### src/rtl/sram_access_scheduler.sv
// Arbitrates the external SRAM port between the video fetch path (absolute priority)
// and an auxiliary read/write port that is served only in fetch-free windows.
module sram_access_scheduler #(
    parameter int ADDR_WIDTH = 20,
    parameter int DATA_WIDTH = 16
) (
    input  logic                  i_clk,
    input  logic                  i_rst,
    input  logic                  i_vid_req,
    input  logic                  i_vid_soon,
    input  logic [ADDR_WIDTH-1:0] i_vid_addr,
    output logic [DATA_WIDTH-1:0] o_vid_data,
    input  logic                  i_aux_req,
    input  logic                  i_aux_we,
    input  logic [ADDR_WIDTH-1:0] i_aux_addr,
    input  logic [DATA_WIDTH-1:0] i_aux_wdata,
    output logic                  o_aux_gnt,
    output logic                  o_aux_rvalid,
    output logic [DATA_WIDTH-1:0] o_aux_rdata,
    output logic                  o_err,
    output logic [ADDR_WIDTH-1:0] o_sram_addr,
    output logic [DATA_WIDTH-1:0] o_sram_wdata,
    output logic                  o_sram_dq_oe,
    output logic                  o_sram_oe_n,
    output logic                  o_sram_we_n,
    input  logic [DATA_WIDTH-1:0] i_sram_rdata
);

    typedef enum logic [2:0] {
        S_VIDEO,
        S_DRAIN,
        S_IDLE,
        S_AUX_RD,
        S_WR_SETUP,
        S_WR_PULSE
    } state_t;

    state_t                  r_state;
    state_t                  w_state_nxt;
    logic                    w_gnt;
    logic                    w_guard;
    logic                    w_vid_bus;
    logic [ADDR_WIDTH-1:0]   r_aux_addr;
    logic [DATA_WIDTH-1:0]   r_aux_wdata;
    logic [DATA_WIDTH-1:0]   r_aux_rdata;
    logic                    r_rvalid;
    logic                    r_err;

    // Video showing up while an aux access owns the bus is a protocol violation.
    assign w_guard = i_vid_req & ((r_state == S_AUX_RD) | (r_state == S_WR_SETUP) |
                                  (r_state == S_WR_PULSE));

    // Video owns the bus in VIDEO and, for zero latency, in any cycle it requests outside DRAIN.
    assign w_vid_bus = (r_state == S_VIDEO) | (i_vid_req & (r_state != S_DRAIN));

    always_comb begin
        w_state_nxt = r_state;
        w_gnt       = 1'b0;
        case (r_state)
            S_VIDEO:    if (!i_vid_req) w_state_nxt = S_DRAIN;
            S_DRAIN:    w_state_nxt = S_IDLE;
            S_IDLE: begin
                if (i_vid_req) begin
                    w_state_nxt = S_VIDEO;
                end else if (i_aux_req && !i_vid_soon) begin
                    w_gnt       = 1'b1;
                    w_state_nxt = i_aux_we ? S_WR_SETUP : S_AUX_RD;
                end
            end
            S_AUX_RD: begin
                if (i_aux_req && !i_aux_we && !i_vid_soon && !i_vid_req) begin
                    w_gnt       = 1'b1;
                    w_state_nxt = S_AUX_RD;
                end else begin
                    w_state_nxt = S_IDLE;
                end
            end
            S_WR_SETUP: w_state_nxt = S_WR_PULSE;
            S_WR_PULSE: w_state_nxt = S_IDLE;
            default:    w_state_nxt = S_IDLE;
        endcase
        if (w_guard) begin
            w_gnt       = 1'b0;
            w_state_nxt = S_VIDEO;
        end
    end

    always_ff @(posedge i_clk or posedge i_rst) begin
        if (i_rst) begin
            r_state     <= S_IDLE;
            r_aux_addr  <= '0;
            r_aux_wdata <= '0;
            r_aux_rdata <= '0;
            r_rvalid    <= 1'b0;
            r_err       <= 1'b0;
        end else begin
            r_state  <= w_state_nxt;
            r_rvalid <= (r_state == S_AUX_RD) & ~w_guard;
            r_err    <= r_err | w_guard;
            if ((r_state == S_AUX_RD) && !w_guard) begin
                r_aux_rdata <= i_sram_rdata;
            end
            if (w_gnt) begin
                r_aux_addr  <= i_aux_addr;
                r_aux_wdata <= i_aux_wdata;
            end
        end
    end

    assign o_vid_data   = i_sram_rdata;
    assign o_aux_gnt    = w_gnt;
    assign o_aux_rvalid = r_rvalid;
    assign o_aux_rdata  = r_aux_rdata;
    assign o_err        = r_err;

    assign o_sram_addr  = w_vid_bus ? i_vid_addr : r_aux_addr;
    assign o_sram_wdata = r_aux_wdata;
    assign o_sram_oe_n  = ~(w_vid_bus | (r_state == S_AUX_RD));
    assign o_sram_we_n  = ~(~w_vid_bus & (r_state == S_WR_PULSE));
    assign o_sram_dq_oe = ~w_vid_bus & ((r_state == S_WR_SETUP) | (r_state == S_WR_PULSE));

endmodule

### config.mk
export PLATFORM = ihp-sg13g2
export DESIGN_NAME = sram_access_scheduler
export DESIGN_NICKNAME = d
export VERILOG_FILES = /design/src/rtl/sram_access_scheduler.sv
export SDC_FILE = /design/constraint.sdc
export NUM_CORES = 1
export LEC_CHECK = 0
export BUFFER_PORTS_ARGS = -buffer_cell sg13g2_buf_2
export CORE_MARGIN = 20
export CORE_UTILIZATION = 25
export DETAILED_ROUTE_END_ITERATION = 8
export GPL_TIMING_DRIVEN = 0
export PLACE_DENSITY_LB_ADDON = 0.08
export SYNTH_ARGS = -nofsm -noshare
export SYNTH_HDL_FRONTEND = slang
export SYNTH_SLANG_ARGS = --single-unit
### constraint.sdc
create_clock -name i_clk -period 2.4 [get_ports i_clk]
set_input_delay 0 -clock i_clk [delete_from_list [all_inputs] [get_ports i_clk]]
set_output_delay 0 -clock i_clk [all_outputs]
set_load 0.01 [all_outputs]
Word level (Yosys, flattened, before mapping) --
Index checks and enable logic that the tools add are counted.
Word-level totals: register bits after elaboration 57, bits in latches 0, RAM bits 0, ROM bits 0, output and inout bits 74, logic and storage cells 52, memories kept 0
Cells by class: add/sub/neg operators 0, $mul 0, divide/modulo/power cells 0, magnitude comparators 0, equality and inequality tests 7, shift operators 0, mux-type cells 13, bitwise gates (word level) 15, reduce and logical (&&, ||, !) cells 11
Operators with widths (count):
- 20-bit 2-to-1 mux | 1
- 3-bit 2-to-1 mux | 5
- 3-bit one-hot mux with 4 select lines | 1
- 3-bit by 2-bit equality test with 1-bit output (second input constant) | 2
- 3-bit equality test (second input constant) | 2
- 1-bit OR | 6
- 1-bit AND | 5
- 1-bit logical AND | 5
- 1-bit 2-to-1 mux | 5
- 1-bit logical NOT | 4
- 4-bit inequality test (second input constant) | 1
- 1-bit NOT | 4
- 3-bit logical NOT | 1
- 3-bit by 1-bit inequality test with 1-bit output (second input constant) | 1
- 3-bit inequality test (second input constant) | 1
- 1-bit one-hot mux with 2 select lines | 1
- 2-bit AND reduction | 1

Depth between registers and ports, before layout --
Gate-level depths: netlist of the first run.
word-level depth 7, mapped depth 5

Worst setup path before layout of the first run --
No wires, ideal clock.
kind register to register, start point register r_state[1], end point register r_aux_wdata[0], in the netlist o_sram_wdata[0], arrival 0.752 ns, required time 2.282 ns, setup slack 1.530 ns, cell stages (with the launch flop) 6, path buffers 2, period minus slack after synthesis 0.870 ns, cell sequence dfrbpq_1 nor2_2 nand3_1 buf_4 buf_16 mux2_1
Between the ends: cells in the longest elaborated chain, start to end 5, elaborated cells on any way between the ends 9, classes of those cells eq/ne: 4; mux: 2; bitwise: 3
Ends and longest elaborated chain:
- from (decl) | line 38 | state_t r_state;
- from (signal assigned) | line 97 | r_state <= w_state_nxt;
- 3-bit by 2-bit equality test with 1-bit output / 3-bit equality test (equally long branches) | line 50, 59
- 1-bit OR (2 in a row) | line 50 | assign w_guard = i_vid_req & ((r_state == S_AUX_RD) | (r_state == S_WR_SETUP) |
- 1-bit AND | line 50
- 1-bit 2-to-1 mux (*) | line 82 | if (w_guard) begin
- to (signal assigned) | line 105 | r_aux_wdata <= i_aux_wdata;
- to (decl) | line 44 | logic [DATA_WIDTH-1:0] r_aux_wdata;
Every way passes the cells marked *; elsewhere a longest branch is shown, timed or not. A chain may end at the register's enable or synchronous reset.

Worst setup path in the final report of the first run --
start point register r_state[1], end point output o_aux_gnt
Between the ends: cells in the longest elaborated chain, start to end 5, elaborated cells on any way between the ends 9, classes of those cells eq/ne: 4; mux: 2; bitwise: 3
Ends and longest elaborated chain:
- 3-bit by 2-bit equality test with 1-bit output / 3-bit equality test (equally long branches) | line 50, 59
- 1-bit OR (2 in a row) | line 50
- 1-bit AND | line 50
- 1-bit 2-to-1 mux (*) | line 82
- to (decl) | line 17 | output logic o_aux_gnt,
Marked as above.

==> results of run 1 <==
==> synth_stat cells, drive strengths merged <==
cell type  instances  area share
nand3              4      0.0077
a21oi              4      0.0077
mux2              73        0.28
or2                1      0.0019
nand2              5      0.0077
nand2b             1      0.0031
buf               24       0.074
nand3b             1      0.0027
a22oi              1      0.0023
nor2               3      0.0054
inv                6      0.0069
a21o               1      0.0027
nor2b              1      0.0027
o21ai              3      0.0057
dfrbpq            57        0.59
==> area by class of cell <==
| type | count | area [sq um] |
|---|---|---|
| multi-input combinational | 98 | 1560 |
| clock inverter | 7 | 38.1 |
| sequential | 57 | 2790 |
| clock buffer | 17 | 392 |
| timing repair buffer | 225 | 2430 |
| fill | 1086 | 10600 |
| buffer | 24 | 352 |
| inverter | 6 | 32.7 |
==> state kept, by name, indices dropped and copies added, names as in the netlist <==
register      count
o_aux_rdata      16
r_state           3
o_err             1
r_aux_addr       20
o_sram_wdata     16
o_aux_rvalid      1
==> critical path, stage by stage (launching register included) <==
cell	delay, ps
sg13g2_dfrbpq_1	260
sg13g2_nor2_2	90
sg13g2_nand3_1	60
sg13g2_buf_4	110
sg13g2_buf_1	340
sg13g2_buf_16	170
sg13g2_buf_1	220
sg13g2_inv_1	70
sg13g2_buf_2	90
==> worst min path at each step <==
stage / slack (ps) / cells after the start / to / start
6_report: 60 / 3 / o_sram_wdata[9] / i_rst
3_5_place_dp: 190 / 2 / r_state[0] / i_vid_req
4_1_cts: 60 / 3 / o_sram_wdata[9] / i_rst
5_1_grt: 60 / 3 / o_sram_wdata[7] / i_rst
2_1_floorplan: 40 / 1 / o_sram_dq_oe / i_vid_req
3_3_place_gp: 190 / 2 / r_state[0] / i_vid_req
==> metal layers <==
layer / up-vias / track usage / part of all wire
Metal1: 1169 / - / -
Metal2: 1006 / 0.116 / 0.46
Metal3: 6 / 0.105 / 0.54
Metal4: 0 / 0 / 0.0017
Metal5: - / 0 / 0
==> metrics by stage <==
stage	hold WS (ps)	utilization	area, sq um	instances
after floorplan	43.6	-	4740	185
after global placement	190	0.336	6110	336
after detailed placement	187	0.343	6220	352
after CTS	56.5	0.418	7600	434
after global routing	61.7	0.418	7600	434
final	59.1	0.418	7600	434
==> where the power goes <==
| group | switching [W] | internal [W] |
|---|---|---|
| logic | 0.000410 | 0.000669 |
| clock network | 0.000288 | 0.000509 |
| registers | 0.000150 | 0.00189 |
==> logic make-up (layout without fill, tap and decap cells) <==
| kind of cell | after synthesis | count (layout) | synth area share |
|---|---|---|---|
| buffers and inverters | 30 | 279 | 0.0812 |
| multiplexers | 73 | 73 | 0.280 |
| flip-flops | 57 | 57 | 0.590 |
| AO/OA/AOI/OAI | 9 | 9 | 0.0184 |
| AND/OR/NAND/NOR | 16 | 16 | 0.0310 |
==> summary.txt, run 1 <==
Cells and area
  • Layout area overhead: 60.5%
  • Fraction of final layout cells sized beyond drive strength 1: 0.412
  • Ant. Diodes: 0
  • Most common cell after layout, fill and taps aside: sg13g2_buf_2
  • Most frequent cells in the layout: sg13g2_buf_2 (151), sg13g2_mux2_1 (73), sg13g2_dlygate4sd3_1 (58)
  • Number of nets in the layout: 507

Global route
  • GRT Resource Usage Total: 0.0550
  • Antenna violations before repair: 0
  • Pin count of the biggest net entering global routing: 17
  • Global-route congestion overflow total: 0
  • Via count of the first global-routing pass: 2526
  • Global-route wire length before repair: 18.5 mm

Floorplanning
  • Die Y: 178 um
  • Die X: 178 um
  • # rows: 35
  • Well tap count: 0
  • Die Outline Area: 0.0316 sq mm
  • Core Box Area: 0.0182 sq mm
  • Ports: 152
  • Starting density of the core: 0.261

Timing
  • Number of endpoints with negative hold slack in the final report: 0
  • Achievable Freq: 0.577 GHz
  • Setup WS post-layout: 668 ps
  • Count of final setup violators: 0
  • Remaining max-slew budget at the tightest pin: 0.835
  • Actual transition at the worst max-transition pin: 414 ps
  • Max-fanout violation count: 1
  • Clock skew after layout: 4.80 ps
  • Share of the cycle needed by the critical path after routing: 0.722
  • Number of max-slew violations in the final report: 0
  • Accumulated negative setup slack: 0 ps
  • RSZ-0062 raised after global routing: no
  • Tmin final: 1730 ps

Clock tree
  • Clock Latency Late Sink: 320 ps
  • Worst-path clk slew: 30 ps
  • Post-cts resize count: 0
  • Number of buffers created by CTS: 17
  • TritonCTS clock tree: built
  • TritonCTS sink count: 57
  • H-tree lvl count: 4
  • Clock root cell: sg13g2_buf_4
  • Post-CTS Setup Inserts: 0
  • Maximum number of buffers from clock root to sink: 2
  • Cts-stage hold buffer count: 58

Synthesis
  • Net count of the mapped netlist: 263
  • Mapped cell area: 0.00474 sq mm
  • Number of synthesized register bits: 57
  • Mapped Cells: 185
  • Syn_area_per_cell: 25.6 sq um
  • Number of different library cells in the post-synthesis netlist: 19
  • YS warnings: 1
  • Seq/Total Area, Yosys: 0.590

Drt
  • Post-detailed-route wirelength per cell: 29.8 um
  • First-pass DRT Iterations: 4
  • Number of vias per cell: 5.03
  • Initial DRC Count: 52
  • Post-route DRC: 0
  • Total via count in the routed design: 2181
  • Detailed-routed wire length on Metal3: 6.96 mm
  • Routed wire length: 12.9 mm
  • Final antenna-violating net count: 0
  • Post-route Metal2 wirelength: 5.96 mm
  • Metal4 wire len: 22 um

Placed design
  • Final estimated routing congestion in global placement: 0.602
  • Post-detail-place hpwl: 9.90 mm
  • Post-Place Worst Slack: 804 ps
  • Number of buffer cells added on primary ports: 151

Critical path
  • Crit Reg-Reg Startpoint: r_state[1]
  • Worst path required time: 2400 ps
  • Critical-path maximum fanout: 8
  • Setup slack on the worst flop-to-flop path: 810 ps
  • Worst-case reg-to-reg path depth: 7
  • Endpoint class of the critical path: output pin
  • R2r endpoint: r_aux_addr[5]
  • Type of the worst setup path: reg -> out
  • Beginning of the critical path: r_state[1]
  • CP endpoint: o_aux_gnt
  • Worst path arrival time: 1730 ps
  • Worst setup SP type: flop

Outcome
  • Violations in the final reports: fanout limit
  • Status: complete, but fails checks

Pwr
  • Leakage: 731 nW
  • Power per standard cell area: 516 mW/mm^2
  • Total Power: 0.00392 W
  • VDD IR max: 0.00299 V

Job
  • Maxcap violations: 0

Hold path
  • Hold WC Path Type: in -> async
(Power assumes the default switching activity.)
==> inputs of run 2 (changes only) <==
==> constraint.sdc (replaced) <==
create_clock -name i_clk -period 1.6 [get_ports i_clk]
set_input_delay 0 -clock i_clk [delete_from_list [all_inputs] [get_ports i_clk]]
set_output_delay 0 -clock i_clk [all_outputs]
set_load 0.01 [all_outputs]
==> run 2 against run 1 <==
Net effect: combinational power up 50%; highest routed layer unchanged; routed wire length grew 0.10%; the run still ends with fanout limit unresolved; worst setup slack worse by 500 ps; worst hold slack about the same; clock skew about the same; critical path depth fell by 2.
==> summary.txt, run 2 (synthesized netlist as in run 1, its figures left out) <==
Timing
  • Clock skew after layout: 4.80 ps (+0.0000600 ps)
  • Number of max-slew violations in the final report: 0 (unchanged)
  • RSZ-0062 raised after global routing: no
  • Accumulated negative setup slack: 0 ps (unchanged)
  • Actual transition at the worst max-transition pin: 256 ps (-158 ps)
  • Max-fanout violation count: 1 (unchanged)
  • Achievable Freq: 0.698 GHz
  • Hold WS: 59.1 ps (-0.0234 ps)
  • Tmin final: 1430 ps
  • Number of endpoints with negative hold slack in the final report: 0 (unchanged)
  • Share of the cycle needed by the critical path after routing: 0.896
  • Setup WS post-layout: 167 ps (-501 ps)
  • Count of final setup violators: 0 (unchanged)
  • Remaining max-slew budget at the tightest pin: 0.898 (+0.0632)

Critical path
  • Worst setup SP type: flop
  • Worst path arrival time: 1430 ps (-300 ps)
  • Combined buffer and inverter count along the critical path: 3 (-3)
  • Kind of cell adding the most delay to the critical path: multiplexers
  • Beginning of the critical path: r_state[2]
  • Type of the worst setup path: reg -> out
  • Worst path required time: 1600 ps (-800 ps)
  • Slowest cell on the critical path: sg13g2_dfrbpq_1
  • Critical-path maximum fanout: 8 (unchanged)
  • Maximum cell stage delay along the critical path: 220 ps (-120 ps)
  • Endpoint class of the critical path: output pin
  • Crit Reg-Reg Startpoint: r_state[1]
  • Cell Chain, Critical Path: nand2b_2, mux2_1, buf_8, buf_2, mux2_1, buf_2

Pwr
  • Leakage: 731 nW (about the same)
  • Power per standard cell area: 773 mW/mm^2 (+50%)
  • VDD IR max: 0.0132 V (+340%)
  • Total Power: 0.00588 W (+50%)

Drt
  • Number of vias per cell: 5.01 (-0.37%)
  • Initial DRC Count: 49 (-5.8%)
  • Total via count in the routed design: 2173 (-0.37%)
  • Routed wire length: 13.0 mm (+0.10%)
  • Post-detailed-route wirelength per cell: 29.8 um (+0.10%)
  • Final antenna-violating net count: 0 (unchanged)
  • Post-route DRC: 0 (unchanged)
  • First-pass DRT Iterations: 4 (unchanged)

Clock tree
  • H-tree lvl count: 4 (unchanged)
  • Post-CTS Setup Inserts: 0 (unchanged)
  • Clock root cell: sg13g2_buf_4
  • Worst-path clk slew: 30 ps (about the same)
  • Clock Latency Late Sink: 320 ps (about the same)
  • TritonCTS sink count: 57 (unchanged)
  • TritonCTS clock tree: built
  • Maximum number of buffers from clock root to sink: 2 (unchanged)
  • Number of buffers created by CTS: 17 (unchanged)

Global route
  • Global-route congestion overflow total: 0 (unchanged)
  • Pin count of the biggest net entering global routing: 17 (unchanged)
  • Metal3 usage in global routing: 0.105 (unchanged)
  • Most Used Layer, Global Route: Metal2
  • GRT Resource Usage Total: 0.0550 (unchanged)
  • GR Util Metal4: 0 (unchanged)
  • Metal2 routing resource usage after global routing: 0.116 (unchanged)
  • Global-route wire length before repair: 18.5 mm (unchanged)
  • Antenna violations before repair: 0 (unchanged)
  • Via count of the first global-routing pass: 2526 (unchanged)

Cells and area
  • Ant. Diodes: 0 (unchanged)
  • Fraction of final layout cells sized beyond drive strength 1: 0.422 (+0.00922)
  • Layout area overhead: 60.7%
  • Number of nets in the layout: 507 (unchanged)
  • Most frequent cells in the layout: sg13g2_buf_2 (154), sg13g2_mux2_1 (73), sg13g2_dlygate4sd3_1 (58)
  • Utilization after layout: 0.419 (+0.000699)
  • Reg with most FFs: r_aux_addr
  • Max FFs per register: 20 (unchanged)
  • Most common cell after layout, fill and taps aside: sg13g2_buf_2

Floorplanning
  • Core Box Area: 0.0182 sq mm (unchanged)
  • # rows: 35 (unchanged)
  • Ports: 152 (unchanged)
  • Well tap count: 0 (unchanged)
  • Die Y: 178 um (unchanged)
  • Starting density of the core: 0.261 (unchanged)
  • Die X: 178 um (unchanged)
  • Die Outline Area: 0.0316 sq mm (unchanged)

Placed design
  • Post-Place Worst Slack: 3.82 ps (-800 ps)
  • Final estimated routing congestion in global placement: 0.602 (unchanged)
  • Post-detail-place hpwl: 9.90 mm (unchanged)
  • Number of buffer cells added on primary ports: 151 (unchanged)

Outcome
  • Status: complete, but fails checks
  • Violations in the final reports: fanout limit

Job
  • Maxcap violations: 0 (unchanged)

Hold path
  • Hold WC Path Type: in -> async
-- run 2: cell count changes in the layout (fill, tap and decap cells not counted) --
cell,delta
sg13g2_buf_1,-4
sg13g2_buf_2,+3
sg13g2_buf_4,+1
-- run 2: final cells by class --
| class | count | area [sq um] |
|---|---|---|
| Buffer | 24 | 352 |
| Clock buffer | 17 | 392 |
| Clock inverter | 7 | 38.1 |
| Fill cell | 1083 | 10600 |
| Inverter | 6 | 32.7 |
| Multi-Input combinational cell | 98 | 1560 |
| Sequential cell | 57 | 2790 |
| Timing Repair Buffer | 225 | 2450 |
-- run 2: worst paths after layout --
kind / to / slack, ps / depth (start not counted)
max: o_sram_addr[2] / 170 / 6
min: o_sram_wdata[9] / 60 / 3
max reg2reg: r_aux_addr[13] / 280 / 7
min reg2reg: o_err / 290 / 1
max in group asynchronous: r_aux_addr[13] / 980 / 5
min in group i_clk: r_aux_addr[1] / 120 / 5
-- run 2: per-layer routing --
layer   vias to the layer above  part of all wire  wire length (um)
Metal1                     1169                 -                 -
Metal5                        -                 0                 0
Metal3                        4              0.54              6940
Metal2                     1000              0.46              6000
Metal4                        0           0.00069                 9
-- run 2: worst register-to-register path: stages (launching register included) --
cell,delay (ps)
sg13g2_dfrbpq_1,260
sg13g2_nor2_2,90
sg13g2_nand3_1,60
sg13g2_buf_4,110
sg13g2_buf_4,160
sg13g2_buf_16,100
sg13g2_buf_1,210
sg13g2_mux2_1,210
-- run 2: through the flow --
stage                     std cells  area (sq um)
after floorplan                 185          4740
after global placement          336          6110
after detailed placement        352          6220
after CTS                       434          7600
after global routing            434          7610
final                           434          7610
-- run 2: what timing repair did --
item / in CTS / in global routing
hold buffers: 58 / 0
gates resized for setup: 2 / 3
endpoints found under the hold margin: 56 / 0
endpoints found under the setup margin: 13 / 17
-- run 2: power breakdown --
group / internal [W] / switching [W]
logic: 0.00101 / 0.000616
clock network: 0.000763 / 0.000430
registers: 0.00284 / 0.000226
==> inputs of run 3 (changes only) <==
--- a/config.mk
+++ b/config.mk
@@ -8,6 +8,7 @@
 export BUFFER_PORTS_ARGS = -buffer_cell sg13g2_buf_2
 export CORE_MARGIN = 20
 export CORE_UTILIZATION = 25
+export CTS_BUF_LIST = sg13g2_buf_4
 export DETAILED_ROUTE_END_ITERATION = 8
 export GPL_TIMING_DRIVEN = 0
 export PLACE_DENSITY_LB_ADDON = 0.08
==> run 3 against run 2 <==
Net effect: non-clock buffer count stayed put; global-route usage hardly changed; critical endpoint is now o_aux_gnt; the run still ends with fanout limit unresolved; cell count did not move; sequential power about the same; critical path type unchanged.
==> summary.txt, run 3 (synthesized netlist as in run 1, its figures left out) <==
Cells and area
  • Number of nets in the layout: 507 (unchanged)
  • Fraction of final layout cells sized beyond drive strength 1: 0.422 (unchanged)
  • Area of the multi-input gates: 0.00156 sq mm (unchanged)
  • Filler cell count in the final layout: 1097 (+1.3%)
  • Max FFs per register: 20 (unchanged)
  • Most frequent cells in the layout: sg13g2_buf_2 (155), sg13g2_mux2_1 (73), sg13g2_dlygate4sd3_1 (58)
  • Total area of sequential cells: 0.00279 sq mm (unchanged)
  • Layout area overhead: 57.5%
  • Most common cell after layout, fill and taps aside: sg13g2_buf_2
  • Reg with most FFs: r_aux_addr
  • Utilization after layout: 0.411 (-0.00829)
  • Ant. Diodes: 0 (unchanged)

Timing
  • Actual transition at the worst max-transition pin: 252 ps (-4.15 ps)
  • Clock skew after layout: 7.79 ps (+2.99 ps)
  • Tmin final: 1410 ps (-19.0 ps)
  • Number of max-slew violations in the final report: 0 (unchanged)
  • Remaining max-slew budget at the tightest pin: 0.900 (+0.00166)
  • Hold WS: 103 ps (+43.7 ps)
  • Number of endpoints with negative hold slack in the final report: 0 (unchanged)
  • Achievable Freq: 0.707 GHz (+1.3%)
  • Share of the cycle needed by the critical path after routing: 0.884 (-0.0119)
  • Setup WS post-layout: 186 ps (+19.0 ps)
  • RSZ-0062 raised after global routing: no
  • Max-fanout violation count: 1 (unchanged)
  • Accumulated negative setup slack: 0 ps (unchanged)
  • Count of final setup violators: 0 (unchanged)

Clock tree
  • H-tree lvl count: 4 (unchanged)
  • Worst-path clk slew: 40 ps (about the same)
  • Maximum number of buffers from clock root to sink: 2 (unchanged)
  • TritonCTS clock tree: built
  • Clock root cell: sg13g2_buf_4
  • TritonCTS sink count: 57 (unchanged)
  • Clock Latency Late Sink: 270 ps (-50 ps)
  • Number of buffers created by CTS: 17 (unchanged)

Critical path
  • Beginning of the critical path: r_state[1]
  • Worst-case reg-to-reg path depth: 7 (unchanged)
  • Worst path arrival time: 1410 ps (-20 ps)
  • Maximum cell stage delay along the critical path: 270 ps (+50 ps)
  • Critical-path maximum fanout: 8 (unchanged)
  • Worst path required time: 1600 ps (about the same)
  • Cell occurring most often along the worst timing path: sg13g2_buf_2
  • Worst setup SP type: flop
  • Slowest cell on the critical path: sg13g2_dfrbpq_1
  • Crit Reg-Reg Startpoint: r_state[1]
  • Endpoint class of the critical path: output pin
  • Cell Chain, Critical Path: nor2_2, nand3_1, buf_4, buf_2, buf_16, buf_2, inv_1, buf_2
  • Type of the worst setup path: reg -> out

Outcome
  • Violations in the final reports: fanout limit
  • Status: complete, but fails checks

Floorplanning
  • Core Box Area: 0.0182 sq mm (unchanged)
  • # rows: 35 (unchanged)
  • Die Outline Area: 0.0316 sq mm (unchanged)
  • Die X: 178 um (unchanged)
  • Ports: 152 (unchanged)
  • Starting density of the core: 0.261 (unchanged)
  • Die Y: 178 um (unchanged)
  • Well tap count: 0 (unchanged)

Drt
  • Number of vias per cell: 5.01 (about the same)
  • First-pass DRT Iterations: 4 (unchanged)
  • Final antenna-violating net count: 0 (unchanged)
  • Post-route DRC: 0 (unchanged)
  • Routed wire length: 12.9 mm (about the same)
  • Initial DRC Count: 50 (+2.0%)
  • Post-detailed-route wirelength per cell: 29.8 um (about the same)
  • Total via count in the routed design: 2175 (+0.092%)

Placed design
  • Post-Place Worst Slack: 3.82 ps (unchanged)
  • Final estimated routing congestion in global placement: 0.602 (unchanged)
  • Number of buffer cells added on primary ports: 151 (unchanged)
  • Post-detail-place hpwl: 9.90 mm (unchanged)

Global route
  • Pin count of the biggest net entering global routing: 17 (unchanged)
  • Global-route wire length before repair: 18.5 mm (+0.19%)
  • Via count of the first global-routing pass: 2525 (-0.040%)
  • GRT Resource Usage Total: 0.0551 (+0.000158)
  • Antenna violations before repair: 0 (unchanged)
  • Global-route congestion overflow total: 0 (unchanged)

Job
  • Maxcap violations: 0 (unchanged)

Pwr
  • Leakage: 734 nW (+0.39%)
  • VDD IR max: 0.00377 V (-71%)
  • Power per standard cell area: 729 mW/mm^2 (-5.6%)
  • Total Power: 0.00544 W (-7.5%)

Hold path
  • Hold WC Path Type: in -> async
-- run 3: changes by cell type in the layout (fill, tap and decap cells not counted) --
cell | previous run | this run
sg13g2_buf_4 | 4 | 19
sg13g2_buf_8 | 19 | 3
sg13g2_buf_2 | 154 | 155
-- run 3: layer usage --
layer	routed length (um)	global-route usage	vias up	part of all wire
Metal5	0	0	-	0
Metal4	58	0	0	0.0045
Metal1	-	-	1169	-
Metal3	6950	0.105	8	0.54
Metal2	5930	0.116	998	0.46
-- run 3: what timing repair did --
action	4_1_cts	5_1_grt
hold buffers	58	0
setup buffers	0	0
resized for setup	1	3
endpoints found under the setup margin	14	9
hold endpoints to repair	56	0
-- run 3: worst max-delay path, delay by kind of cell (launching register included) --
kind	cells	cell delay (ps)
AND/OR/NAND/NOR	2	150
flip-flops	1	270
buffers and inverters	6	720
-- run 3: final cells by class --
type / instances / share of cell area
Sequential cell: 57 / 0.374
Buffer: 24 / 0.0472
Timing Repair Buffer: 225 / 0.327
Clock buffer: 17 / 0.0331
Inverter: 6 / 0.00438
Clock inverter: 7 / 0.00511
Multi-Input combinational cell: 98 / 0.209
-- run 3: worst paths after layout --
| kind | to | slack (ps) |
|---|---|---|
| setup / recovery | o_aux_gnt | 190 |
| hold / removal | o_sram_wdata[9] | 100 |
| setup reg to reg | r_aux_addr[13] | 200 |
| hold reg to reg | o_err | 290 |
| max in group asynchronous | r_aux_addr[13] | 930 |
| min in group i_clk | r_aux_addr[1] | 160 |
-- run 3: power breakdown --
part,total (W),internal [W],switching [W]
Sequential,0.00306,0.00283,0.000225
Clock,0.000760,0.000398,0.000361
Combinational,0.00162,0.00101,0.000614
Total,0.00544,0.00424,0.00120
-- run 3: metrics by stage --
stage | instance area (sq um) | cells
after global placement | 6110 | 336
final | 7460 | 434
after CTS | 7460 | 434
after global routing | 7460 | 434
after floorplan | 4740 | 185
after detailed placement | 6220 | 352
